<file path="src/rtl/paul_alu_pkg.sv">
// Shared definitions for the Paul-ALU front end: arbiter state encoding,
// op_code values and the default watchdog limit.
package paul_alu_pkg;

   typedef enum logic [2:0] {
      ST_IDLE   = 3'd0,
      ST_LOAD_Q = 3'd1,
      ST_LOAD_M = 3'd2,
      ST_WAIT   = 3'd3,
      ST_RESP   = 3'd4
   } state_t;

   localparam logic [1:0] OP_ADD = 2'b00;
   localparam logic [1:0] OP_SUB = 2'b01;
   localparam logic [1:0] OP_MUL = 2'b10;
   localparam logic [1:0] OP_DIV = 2'b11;

   localparam int TIMEOUT_DEF = 64;

endpackage

</file>
<file path="src/rtl/alu_op_arbiter_rr_pick.sv">
// Combinational round-robin picker: first asserted request at or after ptr,
// wrapping modulo NREQ.
module rr_pick #(
   parameter int NREQ = 2,
   parameter int IW   = (NREQ > 1) ? $clog2(NREQ) : 1
) (
   input  logic [NREQ-1:0] req,
   input  logic [IW-1:0]   ptr,
   output logic [NREQ-1:0] onehot,
   output logic [IW-1:0]   idx,
   output logic            any
);

   int            j;
   logic [IW-1:0] jj;

   always_comb begin
      onehot = '0;
      idx    = '0;
      any    = 1'b0;
      j      = 0;
      jj     = '0;
      for (int k = 0; k < NREQ; k++) begin
         j  = (int'(ptr) + k) % NREQ;
         jj = IW'(j);
         if (!any && req[jj]) begin
            any        = 1'b1;
            onehot[jj] = 1'b1;
            idx        = jj;
         end
      end
   end

endmodule

</file>
<file path="src/rtl/alu_op_arbiter.sv">
// Round-robin front end sharing one Paul-ALU core: two-beat operand load,
// result capture, divide-by-zero rejection and a watchdog per operation.
module alu_op_arbiter #(
   parameter int         NREQ    = 2,
   parameter int         W       = 8,
   parameter int         TIMEOUT = paul_alu_pkg::TIMEOUT_DEF,
   parameter logic [1:0] OP_DIV  = paul_alu_pkg::OP_DIV
) (
   input  logic              clk,
   input  logic              rst_b,
   input  logic [NREQ-1:0]   req,
   input  logic [2*NREQ-1:0] req_op,
   input  logic [W*NREQ-1:0] req_a,
   input  logic [W*NREQ-1:0] req_b,
   output logic [NREQ-1:0]   gnt,
   output logic [NREQ-1:0]   done,
   output logic              err,
   output logic [W-1:0]      res_lo,
   output logic [W-1:0]      res_hi,
   output logic              alu_begin_op,
   output logic [1:0]        alu_op_code,
   output logic [W-1:0]      alu_inbus,
   input  logic              alu_lo_vld,
   input  logic              alu_hi_vld,
   input  logic [W-1:0]      alu_outbus,
   input  logic              alu_end_op
);
   import paul_alu_pkg::*;

   localparam int IW   = (NREQ > 1) ? $clog2(NREQ) : 1;
   localparam int WD_W = $clog2(TIMEOUT + 1);

   state_t            state, state_n;
   logic [1:0]        op_r, op_n;
   logic [W-1:0]      a_r, a_n, b_r, b_n;
   logic [IW-1:0]     g_r, g_n, rr, rr_n;
   logic [WD_W-1:0]   wd, wd_n;
   logic [NREQ-1:0]   gnt_n, done_n;
   logic              err_n, begin_n;
   logic [W-1:0]      res_lo_n, res_hi_n, inbus_n;
   logic [1:0]        opc_n;

   logic [1:0]        op_slot [NREQ];
   logic [W-1:0]      a_slot  [NREQ];
   logic [W-1:0]      b_slot  [NREQ];
   logic [NREQ-1:0]   pick_onehot;
   logic [IW-1:0]     pick_idx;
   logic              pick_any;

   for (genvar i = 0; i < NREQ; i++) begin : g_slot
      assign op_slot[i] = req_op[2*i +: 2];
      assign a_slot[i]  = req_a[W*i +: W];
      assign b_slot[i]  = req_b[W*i +: W];
   end

   rr_pick #(.NREQ(NREQ), .IW(IW)) u_pick (
      .req    (req),
      .ptr    (rr),
      .onehot (pick_onehot),
      .idx    (pick_idx),
      .any    (pick_any)
   );

   always_ff @(posedge clk) begin
      if (rst_b) begin
         state        <= ST_IDLE;
         op_r         <= '0;
         a_r          <= '0;
         b_r          <= '0;
         g_r          <= '0;
         rr           <= '0;
         wd           <= '0;
         gnt          <= '0;
         done         <= '0;
         err          <= 1'b0;
         res_lo       <= '0;
         res_hi       <= '0;
         alu_begin_op <= 1'b0;
         alu_op_code  <= '0;
         alu_inbus    <= '0;
      end else begin
         state        <= state_n;
         op_r         <= op_n;
         a_r          <= a_n;
         b_r          <= b_n;
         g_r          <= g_n;
         rr           <= rr_n;
         wd           <= wd_n;
         gnt          <= gnt_n;
         done         <= done_n;
         err          <= err_n;
         res_lo       <= res_lo_n;
         res_hi       <= res_hi_n;
         alu_begin_op <= begin_n;
         alu_op_code  <= opc_n;
         alu_inbus    <= inbus_n;
      end
   end

   // Next values for every registered output; done and begin_op are pulses.
   always_comb begin
      state_n  = state;
      op_n     = op_r;
      a_n      = a_r;
      b_n      = b_r;
      g_n      = g_r;
      rr_n     = rr;
      wd_n     = wd;
      gnt_n    = gnt;
      done_n   = '0;
      err_n    = err;
      res_lo_n = res_lo;
      res_hi_n = res_hi;
      begin_n  = 1'b0;
      opc_n    = alu_op_code;
      inbus_n  = alu_inbus;

      case (state)
         ST_IDLE: begin
            if (pick_any) begin
               op_n     = op_slot[pick_idx];
               a_n      = a_slot[pick_idx];
               b_n      = b_slot[pick_idx];
               g_n      = pick_idx;
               gnt_n    = pick_onehot;
               res_lo_n = '0;
               res_hi_n = '0;
               if (op_slot[pick_idx] == OP_DIV && b_slot[pick_idx] == '0) begin
                  state_n = ST_RESP;
                  done_n  = pick_onehot;
                  err_n   = 1'b1;
               end else begin
                  state_n = ST_LOAD_Q;
                  err_n   = 1'b0;
                  begin_n = 1'b1;
                  opc_n   = op_slot[pick_idx];
                  inbus_n = a_slot[pick_idx];
               end
            end
         end
         ST_LOAD_Q: begin
            state_n = ST_LOAD_M;
            inbus_n = b_r;
         end
         ST_LOAD_M: begin
            state_n = ST_WAIT;
            inbus_n = '0;
            wd_n    = '0;
         end
         ST_WAIT: begin
            wd_n = wd + 1'b1;
            if (alu_lo_vld) res_lo_n = alu_outbus;
            if (alu_hi_vld) res_hi_n = alu_outbus;
            // end_op is tested first so it wins a tie with the watchdog.
            if (alu_end_op) begin
               state_n = ST_RESP;
               done_n  = gnt;
               err_n   = 1'b0;
            end else if (wd == WD_W'(TIMEOUT - 1)) begin
               state_n = ST_RESP;
               done_n  = gnt;
               err_n   = 1'b1;
            end
         end
         ST_RESP: begin
            state_n = ST_IDLE;
            gnt_n   = '0;
            rr_n    = (g_r == IW'(NREQ - 1)) ? '0 : g_r + 1'b1;
         end
         default: state_n = ST_IDLE;
      endcase
   end

endmodule

</file>
<file path="config.mk">
export PLATFORM = asap7
export DESIGN_NAME = alu_op_arbiter
export DESIGN_NICKNAME = d
export VERILOG_FILES = /design/src/rtl/paul_alu_pkg.sv /design/src/rtl/alu_op_arbiter_rr_pick.sv /design/src/rtl/alu_op_arbiter.sv
export SDC_FILE = /design/constraint.sdc
export NUM_CORES = 1
export LEC_CHECK = 0
export BUFFER_PORTS_ARGS = -buffer_cell BUFx3_ASAP7_75t_R
export CELL_PAD_IN_SITES_DETAIL_PLACEMENT = 0
export CELL_PAD_IN_SITES_GLOBAL_PLACEMENT = 1
export CORE_AREA = 3 3 17.6 10.6
export CORNER = WC
export CTS_CLUSTER_SIZE = 30
export DETAILED_ROUTE_END_ITERATION = 6
export DIE_AREA = 0 0 20.6 13.6
export PLACE_DENSITY = 0.79
export SYNTH_ARGS = -nofsm -noshare
export SYNTH_HDL_FRONTEND = slang
export SYNTH_HIERARCHICAL = 1
export SYNTH_MINIMUM_KEEP_SIZE = 0
export SYNTH_SLANG_ARGS = --single-unit
</file>
<file path="constraint.sdc">
# times in ps, capacitances in fF
create_clock -name clk -period 650 [get_ports clk]
set_input_delay 32.5 -clock clk [delete_from_list [all_inputs] [get_ports clk]]
set_output_delay 32.5 -clock clk [all_outputs]
set_load 1 [all_outputs]
</file>
==> results by stage, run 1 <==
Outcome:
- The run finished with clean final reports.

Worst setup path:
- In this run the worst path has a maximum fanout of 18.
- The critical path class is register to register.
- The required time at the endpoint of the critical path is 714 ps.
- In this run the register-to-register setup slack is 88 ps.
- The number of cells on the worst reg-to-reg path is 7.
- The endpoint class of the critical path is a register.
- The arrival time at the worst endpoint is 627 ps.
- The kind of start point of the critical path is a register.

Pwr:
- Summed over all cells, the static leakage comes to 667.4 nW.
- For this design the ratio of total power to cell area is 4070 nW/µm².
- The design draws 205.8 µW.
- The maximum vdd ir drop is 1.132 mV.

Synthesis:
- Of all cell types, the one taking the most synthesized area is DFFHQNx1_ASAP7_75t_R.
- The Yosys step of the flow raised 33 warnings.
- The post-synthesis async set-or-reset flop share is 0%.
- The mean cell area of the mapped netlist is 0.1187 µm².
- The gate count of the mapped netlist is 360.
- After synthesis, the cell types taking the most area are DFFHQNx1_ASAP7_75t_R (35%), OA21x2_ASAP7_75t_R (7.4%), AND2x2_ASAP7_75t_R (6.3%).
- The number of distinct library cell variants in the gate-level netlist after synthesis is 32.
- The share of the synthesized area in the top cell type is 35.48%.
- Summing every instance area after synthesis gives 42.73 µm².
- The net count of the mapped netlist is 411.
- Synthesis inferred 52 register bits.
- The primary flip-flop cell chosen by synthesis mapping is DFFHQNx1_ASAP7_75t_R.
- After synthesis, flip-flops and latches occupy 35.48% of the total area.

Timing:
- For this run, the top clock speed supported by timing is 1.778 GHz.
- Hold is met by 4.904 ps.
- The transition time at the pin with the least slew margin is 220.7 ps.
- For the finished layout, the period the worst path requires is 562.4 ps.
- The total of endpoints with negative setup slack in the final report is 0.
- Setup slack closes at 87.61 ps.
- In the final timing run, aggregate negative setup slack is 0 ps.
- Setup repair after global routing left no endpoint under its margin.
- The portion of the clock cycle consumed by the worst path in the final layout is 86.52%.
- The clock tree skew after final layout is 6.726 ps.
- In this run the tightest slew margin relative to its limit is 31.02%.
- The number of endpoints with negative hold slack in the final report is 0.
- The max-slew violation total from the final report is 0.

CTS:
- The number of clock buffers inserted by TritonCTS is 5.
- The TritonCTS clock tree is built.
- The clock transition at the registers of the reported paths is 45 ps.
- The H-tree generated during clock tree synthesis spans 2 levels.
- The tree is rooted in a BUFx4_ASAP7_75t_R.
- The number of buffers on the longest clock path is 2.
- The clock insertion delay at the later pin of the skew report is 87 ps.
- The number of clock sinks seen by CTS is 52.

Layout:
- Summing all multi-input logic gate instances after layout gives 22.37 µm².
- The fill cell total of the finished layout is 577.
- The area added between synthesis and finish is 18.36%.
- Measured on the finished design, the core utilization comes to 47.76%.
- The layout net count is 479.
- After routing the design area is 50.58 µm².
- The share of post-route cells with drive strength above 1 is 44.76%.
- The sequential cell area is 15.16 µm².
- The number of antenna diodes in the final layout is 0.
- The number of cells in the finished layout apart from fillers is 483.

Placement:
- The congestion estimate from routability-driven global placement came to 0.5373.
- The number of cells after detailed placement is 465.
- Timing analysis after detailed placement gives a worst setup slack of 99.48 ps.
- In this run the tool buffered the top-level ports with 82 buffer cells.
- The half-perimeter wire length of the detailed placement result is 914.3 µm.
- In this run the cell area measured after placement is 48.90 µm².

Global route:
- The first global-routing pass estimated 1663 µm of wire.
- The number of global-route vias before repair is 3042.
- The global routing usage summed across all routing layers is 4.733%.
- Entering global routing, the biggest net connects 21 pins.
- Global routing finished with a remaining overflow of 0.

Die:
- In this run the core area contains 27 standard-cell rows.
- The effective utilization at floorplan is 40.36%.
- From bottom edge to top edge, the die measures 13.60 µm.
- The full die area is 280.2 µm².
- The I/O pin count is 83.
- The total area inside the core boundary comes to 105.9 µm².
- Measured along the x axis, the die boundary spans 20.60 µm.

Routing:
- The count of vias placed by the detailed router is 3273.
- The violation count after the first detailed-routing iteration is 54.
- The average wire length per cell after detail routing is 2.298 µm.
- The sum of routed wire length over all layers is 1110 µm.
- The via-per-instance ratio is 6.776.
- The number of antenna-violating nets in the routed design is 0.
- The final routed DRC violation total is 0.
- Before antenna repair, the detailed router went through 4 iterations.

Job:
- Max-cap violations in this run came to 0.

Worst hold path:
- The path class of the lowest-slack min-delay path is input pin to register.
- The cell count of the worst hold path is 4.
cell usage in the layout, fill, tap and decap left out, types with 2 or more instances in the layout:
cell	count
BUFx2_ASAP7_75t_R	14
OR3x1_ASAP7_75t_R	11
NAND2x1_ASAP7_75t_R	26
AND3x1_ASAP7_75t_R	21
AND2x2_ASAP7_75t_R	31
OA211x2_ASAP7_75t_R	12
OA22x2_ASAP7_75t_R	2
AO21x1_ASAP7_75t_R	25
INVx1_ASAP7_75t_R	50
NOR2x1_ASAP7_75t_R	21
DFFHQNx1_ASAP7_75t_R	52
AOI21x1_ASAP7_75t_R	4
AND4x1_ASAP7_75t_R	2
BUFx4_ASAP7_75t_R	5
OR5x1_ASAP7_75t_R	3
OAI21x1_ASAP7_75t_R	5
OR4x1_ASAP7_75t_R	4
OAI22x1_ASAP7_75t_R	2
AOI221x1_ASAP7_75t_R	8
OR2x2_ASAP7_75t_R	4
AOI211x1_ASAP7_75t_R	2
BUFx3_ASAP7_75t_R	82
OA21x2_ASAP7_75t_R	31
final cells by class:
| class | count | share of cell area (%) |
|---|---|---|
| Sequential cell | 52 | 29.98 |
| Timing Repair Buffer | 96 | 16.20 |
| Clock inverter | 1 | 0.2306 |
| Multi-Input combinational cell | 221 | 44.22 |
| Clock buffer | 7 | 1.643 |
| Inverter | 52 | 4.612 |
| Tap cell | 54 | 3.113 |
state kept, by name, summed over array words and instances (netlist names):
signal	cells
alu_inbus	8
b_r	8
res_hi	8
res_lo	8
wd	7
state	3
alu_op_code	2
done	2
gnt	2
alu_begin_op	1
err	1
g_r	1
rr	1
power by group:
| group | internal, mW | switching, mW | leakage [nW] |
|---|---|---|---|
| sequential | 0.0863 | 0.00557 | 138 |
| combinational | 0.0352 | 0.0342 | 513 |
| clock | 0.0191 | 0.0248 | 16.5 |
cells in the mapped netlist, types with 2 or more instances:
library cell,count
AOI221x1_ASAP7_75t_R,8
AOI21x1_ASAP7_75t_R,4
BUFx3_ASAP7_75t_R,7
AND3x1_ASAP7_75t_R,21
OAI22x1_ASAP7_75t_R,2
NAND2x1_ASAP7_75t_R,26
NOR2x1_ASAP7_75t_R,21
OR2x2_ASAP7_75t_R,4
AND2x2_ASAP7_75t_R,31
AND4x1_ASAP7_75t_R,2
AOI211x1_ASAP7_75t_R,2
INVx1_ASAP7_75t_R,50
OA21x2_ASAP7_75t_R,31
OAI21x1_ASAP7_75t_R,5
BUFx2_ASAP7_75t_R,25
OA211x2_ASAP7_75t_R,12
BUFx6f_ASAP7_75t_R,3
OA22x2_ASAP7_75t_R,2
OR3x1_ASAP7_75t_R,11
DFFHQNx1_ASAP7_75t_R,52
OR5x1_ASAP7_75t_R,3
AO21x1_ASAP7_75t_R,25
OR4x1_ASAP7_75t_R,4
what timing repair did:
item / CTS / global route
resized for setup: 0 / 0
hold buffers: 10 / 0
endpoints found under the hold margin: 32 / 0
setup buffers: 0 / 0
worst max-delay path, cell delays in order (launching register included):
cell,delay [ps]
DFFHQNx1_ASAP7_75t_R,93
INVx1_ASAP7_75t_R,27
OA21x2_ASAP7_75t_R,58
BUFx2_ASAP7_75t_R,65
OR5x1_ASAP7_75t_R,70
AO222x2_ASAP7_75t_R,95
NAND2x2_ASAP7_75t_R,61
AND4x2_ASAP7_75t_R,66
metal layers:
layer | track usage [%] | routed length [µm]
M5 | 2.426 | 86
M2 | 11.04 | 478
M4 | 3.869 | 188
M3 | 6.250 | 357
M7 | 0 | 0
M6 | 0 | 0
final timing paths:
kind	from	to
worst max-delay path	rr	err
worst min-delay path	alu_end_op	err
worst max register to register	rr	err
worst min register to register	wd[2]	wd[2]
cell families (layout without fill, tap and decap cells):
group	Yosys count	count (layout)	synth area share, %
simple gates	127	127	26.75
flops	52	52	35.48
xor+xnor	1	1	0.3753
buf+inv	87	156	12.18
compound gates	93	93	25.21
Power figures use the tool's default switching activity.
==> run 2: changes to the inputs <==
Settings changed: CAP_MARGIN set to 30, CORE_AREA 3 3 17.6 10.6 to 3 3 21.6 12.6, DIE_AREA 0 0 20.6 13.6 to 0 0 24.6 15.6, PLACE_DENSITY 0.79 to 0.53, SETUP_SLACK_MARGIN set to 20.0.
==> run 2 against run 1 <==
Net effect: register-to-register slack improved by 5 ps; power fell by 1.8%; first-iteration DRC count rose by 83%.
==> results by stage, run 2 (synthesis gave the netlist of run 1 again) <==
Die:
- Once the floorplan was initialized, standard cells occupied 25.06% of the core.
- The placement row count is 34.
- In this run the vertical extent of the chip is 15.60 µm.
- The I/O pin count is 83.
- The area of the core is 170.5 µm².
- The width of the die is 24.60 µm.
- The full die area is 383.8 µm².

Job:
- Across the run, the number of max-cap violations was 0.

Global route:
- The number of global-route vias before repair is 3166.
- The wire length of the first global-routing pass is 1778 µm.
- The maximum number of pins on one net before global-route repair is 25.
- The global routing usage summed across all routing layers is 3.685%.
- Summed over all layers, the global routing overflow is 0.

Timing:
- Setup repair after global routing left no endpoint under its margin.
- The number of endpoints with negative hold slack in the final report is 0.
- The portion of the clock cycle consumed by the worst path in the final layout is 85.75%.
- The setup TNS is 0 ps.
- The shortest clock period the worst path allows after layout is 557.4 ps.
- The max-slew violation total from the final report is 0.
- The total of endpoints with negative setup slack in the final report is 0.
- The clock tree skew after final layout is 6.690 ps.
- The worst pin sits at a relative slew slack of 21.37%.
- The transition time at the pin with the least slew margin is 251.6 ps.
- For this run, the top clock speed supported by timing is 1.794 GHz.

Worst setup path:
- The cell family contributing the most delay on the critical path is simple AND/OR/NAND/NOR gates.
- The startpoint of the most critical setup path is rr.
- The critical path class is register to register.
- The arrival time at the worst endpoint is 621 ps.
- Of all nets on the critical path, the largest fanout is 17.
- The signal on the critical path passes through INVx1 -> OA21x2 -> BUFx2 -> OR5x1 -> AO222x2 -> NAND2x2 -> AND4x2.
- For this run, the slowest stage of the critical path takes 94 ps.
- STA classifies the critical path startpoint as a register.
- The master of the slowest instance on the critical path is AO222x2_ASAP7_75t_R.
- The required time at the endpoint of the critical path is 713 ps.
- The endpoint class of the critical path is a register.
- The startpoint identified for the worst register-to-register timing path is rr.
- The buffering stage count on the worst path with inverters included is 2.

Layout:
- The area added between synthesis and finish is 18.94%.
- The top cell types in the final layout, fill and taps aside, are BUFx3_ASAP7_75t_R (82), DFFHQNx1_ASAP7_75t_R (52), INVx1_ASAP7_75t_R (50), AND2x2_ASAP7_75t_R (31), OA21x2_ASAP7_75t_R (31).
- Cells with a size suffix above 1 make up 44.63% of the layout.
- The most frequent standard cell in the layout excluding fill and tap cells is BUFx3_ASAP7_75t_R.
- Counting the fill cells in the layout gives 845.
- The antenna diode count is 0.
- After the last flow step, the layout net total stands at 479.
- The core utilization of the finished layout is 29.81%.

Pwr:
- The sequential group share of total power is 45.5%.
- Internal power comes to 138.7 µW.
- The total design power is 202.1 µW.
- The switching part of the total power is 31.05%.
- For this design the ratio of total power to cell area is 3976 nW/µm².
- The power dissipated by switching net loads is 62.74 µW.
- Across the VDD grid, the largest voltage drop is 1.204 mV.
- For this design the static power due to leakage is 664.3 nW.
- The clock network burns 20.3% of the power.
- Combinational logic is responsible for 34.3% of the overall power.

Routing:
- The number of antenna-violating nets in the routed design is 0.
- The first-pass detailed-route iteration total is 3.
- The routed layout has 3165 vias.
- The violation count after the first detailed-routing iteration is 99.
- Wires add up to 1187 µm.
- The final routed DRC violation total is 0.
- The via-per-instance ratio is 6.381.
- Dividing the detail-routed wire length by the instance count gives 2.393 µm.

CTS:
- The longest clock path from root to sink contains 2 buffers.
- The maximum level of the CTS H-tree is 2.
- The tree is rooted in a BUFx4_ASAP7_75t_R.
- CTS saw 52 sinks.
- Buffers inserted during clock tree synthesis total 5.
- In this run, post-CTS repair resized a total of 0 instances.
- The clock insertion delay at the later pin of the skew report is 86 ps.
- TritonCTS built the clock tree.
- The clock transition at the registers of the reported paths is 44 ps.

Worst hold path:
- The path class of the lowest-slack min-delay path is input pin to register.
- The startpoint identified for the worst hold timing path is alu_end_op.

Placement:
- The number of port buffers is 82.
- The half-perimeter wire length of the detailed placement result is 945.8 µm.
- The routability congestion estimate is 0.5294.

Outcome:
- The flow ran to the end, and the final reports show no timing, DRC or antenna violations.
run 2: final cells by class:
class	instances	area [µm²]	share of cell area, %
inverter	52	2.333	4.590
timing repair buffer	96	8.194	16.12
clock buffer	7	0.7873	1.549
sequential	52	15.16	29.83
multi-input combinational	221	22.37	44.00
tap	68	1.983	3.901
run 2: tightest hold or removal path: stages:
cell and delay, ps:
BUFx2_ASAP7_75t_R 19, BUFx3_ASAP7_75t_R 24, NAND2x1_ASAP7_75t_R 14, AND4x2_ASAP7_75t_R 27
run 2: repair_timing:
item / in CTS / in global routing
endpoints found under the hold margin: 32 / 0
setup buffers: 0 / 0
endpoints found under the setup margin: 0 / 0
hold buffers: 10 / 0
run 2: power groups by stage:
stage          logic, mW  registers (mW)  clock network [mW]
3_3_place_gp      0.0700          0.0955                   0
3_5_place_dp      0.0696          0.0954                   0
2_1_floorplan     0.0580          0.0937                   0
6_report          0.0692          0.0919              0.0410
5_1_grt           0.0742          0.0926              0.0444
4_1_cts           0.0708          0.0921              0.0420
run 2: final timing paths:
kind,end,slack (ps),cells past startpoint
hold / removal,err,7,4
hold reg to reg,wd[2],87,1
setup / recovery,err,93,7
setup reg to reg,err,93,7
run 2: layer usage:
metal	routed length (µm)	global-route usage [%]	vias to the layer above
M1	-	-	1316
M5	100	1.877	2
M7	0	0	-
M6	0	0	0
M3	527	7.008	120
M2	467	7.444	1663
M4	91	1.713	64
run 2: per-stage QoR:
stage	instance area (µm²)	std cells	setup WS [ps]	hold slack, ps
finish	50.83	496	92.65	6.587
global route	50.83	496	73.86	2.578
CTS	50.83	496	92.67	2.662
detailed placement	49.31	479	97.30	80.21
global placement	49.31	479	99.12	80.80
floorplan	42.73	360	174.4	50.76
==> run 3: changes to the inputs <==
Clock period 650 ps to 590 ps, I/O delays scaled along.
==> run 3 against run 2 <==
Net effect: register-to-register slack got worse by 40 ps; critical endpoint unchanged; worst setup slack got worse by 40 ps; count of clock-buffer cells in the layout did not move; sequential cell count did not move; first-iteration DRC count fell by 47%; routed wire length fell by 0.17%; clock skew fell by 1.1 ps; final area rose by 1.6%; final cell count rose by 1.2%.
==> results by stage, run 3 (synthesis gave the netlist of run 1 again) <==
Timing:
- For this run, the top clock speed supported by timing is 1.862 GHz.
- The total of endpoints with negative setup slack in the final report is 0.
- The final critical path takes up 91.00% of the cycle.
- The clock tree skew after final layout is 5.557 ps.
- Counting I/O delays and the setup requirement, the final critical path takes 536.9 ps.
- The transition time at the pin with the least slew margin is 252.5 ps.
- The max-slew violation total from the final report was 0.
- The worst slew margin relative to its limit is 21.09%.
- Setup repair after global routing left no endpoint under its margin.
- The number of endpoints with negative hold slack in the final report is 0.
- The setup TNS is 0 ps.

Layout:
- Compared with the post-synthesis result, the final layout area differs by 20.85%.
- The library cells used most frequently in the layout, excluding fill and tap cells, are BUFx3_ASAP7_75t_R (83), DFFHQNx1_ASAP7_75t_R (52), INVx1_ASAP7_75t_R (50), AND2x2_ASAP7_75t_R (31), OA21x2_ASAP7_75t_R (31).
- The final instance area is 51.64 µm².
- The most frequent standard cell in the layout excluding fill and tap cells is BUFx3_ASAP7_75t_R.
- The core utilization of the finished layout is 30.28%.
- After the last flow step, the layout net total stands at 484.
- Of the cells placed in the final design, the portion with a size suffix greater than 1 is 45.39%.
- The fill cell total of the finished layout is 835.
- 0 antenna diodes ended up in the layout.

Placement:
- The routability congestion estimate is 0.5311.
- The half-perimeter wire length of the detailed placement result is 945.5 µm.
- Once placement finished, the instance area stood at 49.47 µm².
- The number of port buffers is 82.

Routing:
- Summed over all layers, the routed wires come to 1185 µm.
- In the routed layout, each cell is associated on average with a via count of 6.424.
- The count of vias placed by the detailed router is 3225.
- The final routed DRC violation total is 0.
- The number of antenna-violating nets in the routed design is 0.
- The first-pass detailed-route iteration total is 3.
- The detailed router finished its first iteration with 52 violations.
- The average wire length per cell after detail routing is 2.361 µm.

Job:
- The number of maximum-capacitance violations is 0.

Die:
- The I/O pin count is 83.
- The effective utilization at floorplan is 25.06%.
- The area of the core is 170.5 µm².
- The placement row count is 34.
- The full die area is 383.8 µm².
- In this run the horizontal extent of the chip is 24.60 µm.
- The floorplan step set the die height to 15.60 µm.

Worst setup path:
- Data arrives at the worst endpoint at 602 ps.
- The highest fanout seen on the critical path is 13.
- The endpoint class of the critical path is a register.
- The required time at the endpoint of the critical path is 656 ps.
- The critical path class is register to register.
- The worst setup path is launched from a register.

CTS:
- TritonCTS built the clock tree.
- The clock transition at the registers of the reported paths is 45 ps.
- In this run the number of H-tree levels came out at 2.
- No sink is reached through more buffers than the 2 on the longest clock path.
- The clock tree root driver cell is BUFx4_ASAP7_75t_R.
- The clock insertion delay at the later pin of the skew report is 86 ps.
- The number of clock buffers inserted by TritonCTS is 5.
- The number of clock sinks seen by CTS is 52.

Worst hold path:
- In this run the worst hold path is classified as input pin to register.

Outcome:
- The flow ran to the end, and the final reports show no timing, DRC or antenna violations.

Global route:
- After global routing the overflow that remains totals 0.
- The maximum number of pins on one net before global-route repair is 25.
- The number of global-route vias before repair is 3081.
- The wire length of the first global-routing pass is 1763 µm.
- The global routing usage summed across all routing layers is 3.635%.

Pwr:
- The leakage dissipation is 680.4 nW.
- The maximum vdd ir drop is 1.287 mV.
- Dividing total power by cell area gives a power density of 4607 nW/µm².
- Overall power consumption after layout is estimated at 237.9 µW.
-- run 3: changes by cell type in the layout (fill, tap and decap cells not counted) --
| cell | change |
|---|---|
| BUFx2_ASAP7_75t_R | +3 |
| BUFx24_ASAP7_75t_R | +1 |
| BUFx3_ASAP7_75t_R | +1 |
| INVx3_ASAP7_75t_R | +1 |
-- run 3: power breakdown --
group,switching [mW],internal (mW)
combinational,0.0374,0.0393
sequential,0.00601,0.0950
clock,0.0280,0.0315
-- run 3: layout make-up --
| class | instances | area [µm²] | area share [%] |
|---|---|---|---|
| clock buffer | 7 | 1.152 | 2.230 |
| timing repair buffer | 101 | 8.573 | 16.60 |
| clock inverter | 1 | 0.07290 | 0.1412 |
| tap | 68 | 1.983 | 3.840 |
| inverter | 52 | 2.333 | 4.517 |
| sequential | 52 | 15.16 | 29.36 |
| multi-input combinational | 221 | 22.37 | 43.31 |
-- run 3: worst paths after layout --
path	cells past startpoint	end	start	slack, ps
setup / recovery	7	err	rr	53
hold / removal	4	alu_op_code[1]	req_op[3]	6
setup reg to reg	7	err	rr	53
hold reg to reg	1	wd[2]	wd[2]	87
-- run 3: critical path: stages (launching register included) --
cell and delay (ps):
DFFHQNx1_ASAP7_75t_R 94, INVx1_ASAP7_75t_R 29, OA21x2_ASAP7_75t_R 69, INVx4_ASAP7_75t_R 36, OR5x1_ASAP7_75t_R 64, AO222x2_ASAP7_75t_R 92, NAND2x2_ASAP7_75t_R 59, AND4x2_ASAP7_75t_R 65
-- run 3: metrics by stage --
step | hold slack (ps) | setup WS [ps] | instances
floorplan | 47.76 | 114.4 | 360
global placement | 77.47 | 45.20 | 481
detailed placement | 76.46 | 41.44 | 481
CTS | 2.680 | 35.13 | 500
global route | 1.481 | 37.20 | 502
finish | 5.522 | 53.08 | 502
-- run 3: what timing repair did --
| action | 4_1_cts | 5_1_grt |
|---|---|---|
| setup endpoints to repair | 0 | 1 |
| setup buffers | 0 | 2 |
| gates resized for setup | 0 | 0 |
| hold buffers | 11 | 0 |
| hold endpoints to repair | 32 | 0 |
-- run 3: per-layer routing --
metal  up-vias  global-route usage [%]  wire length, µm
M1        1327                       -                -
M2        1690                   7.439              474
M3         147                   6.946              527
M4          61                   1.674               91
M5           0                   1.711               91
M6           0                       0                0
M7           -                       0                0
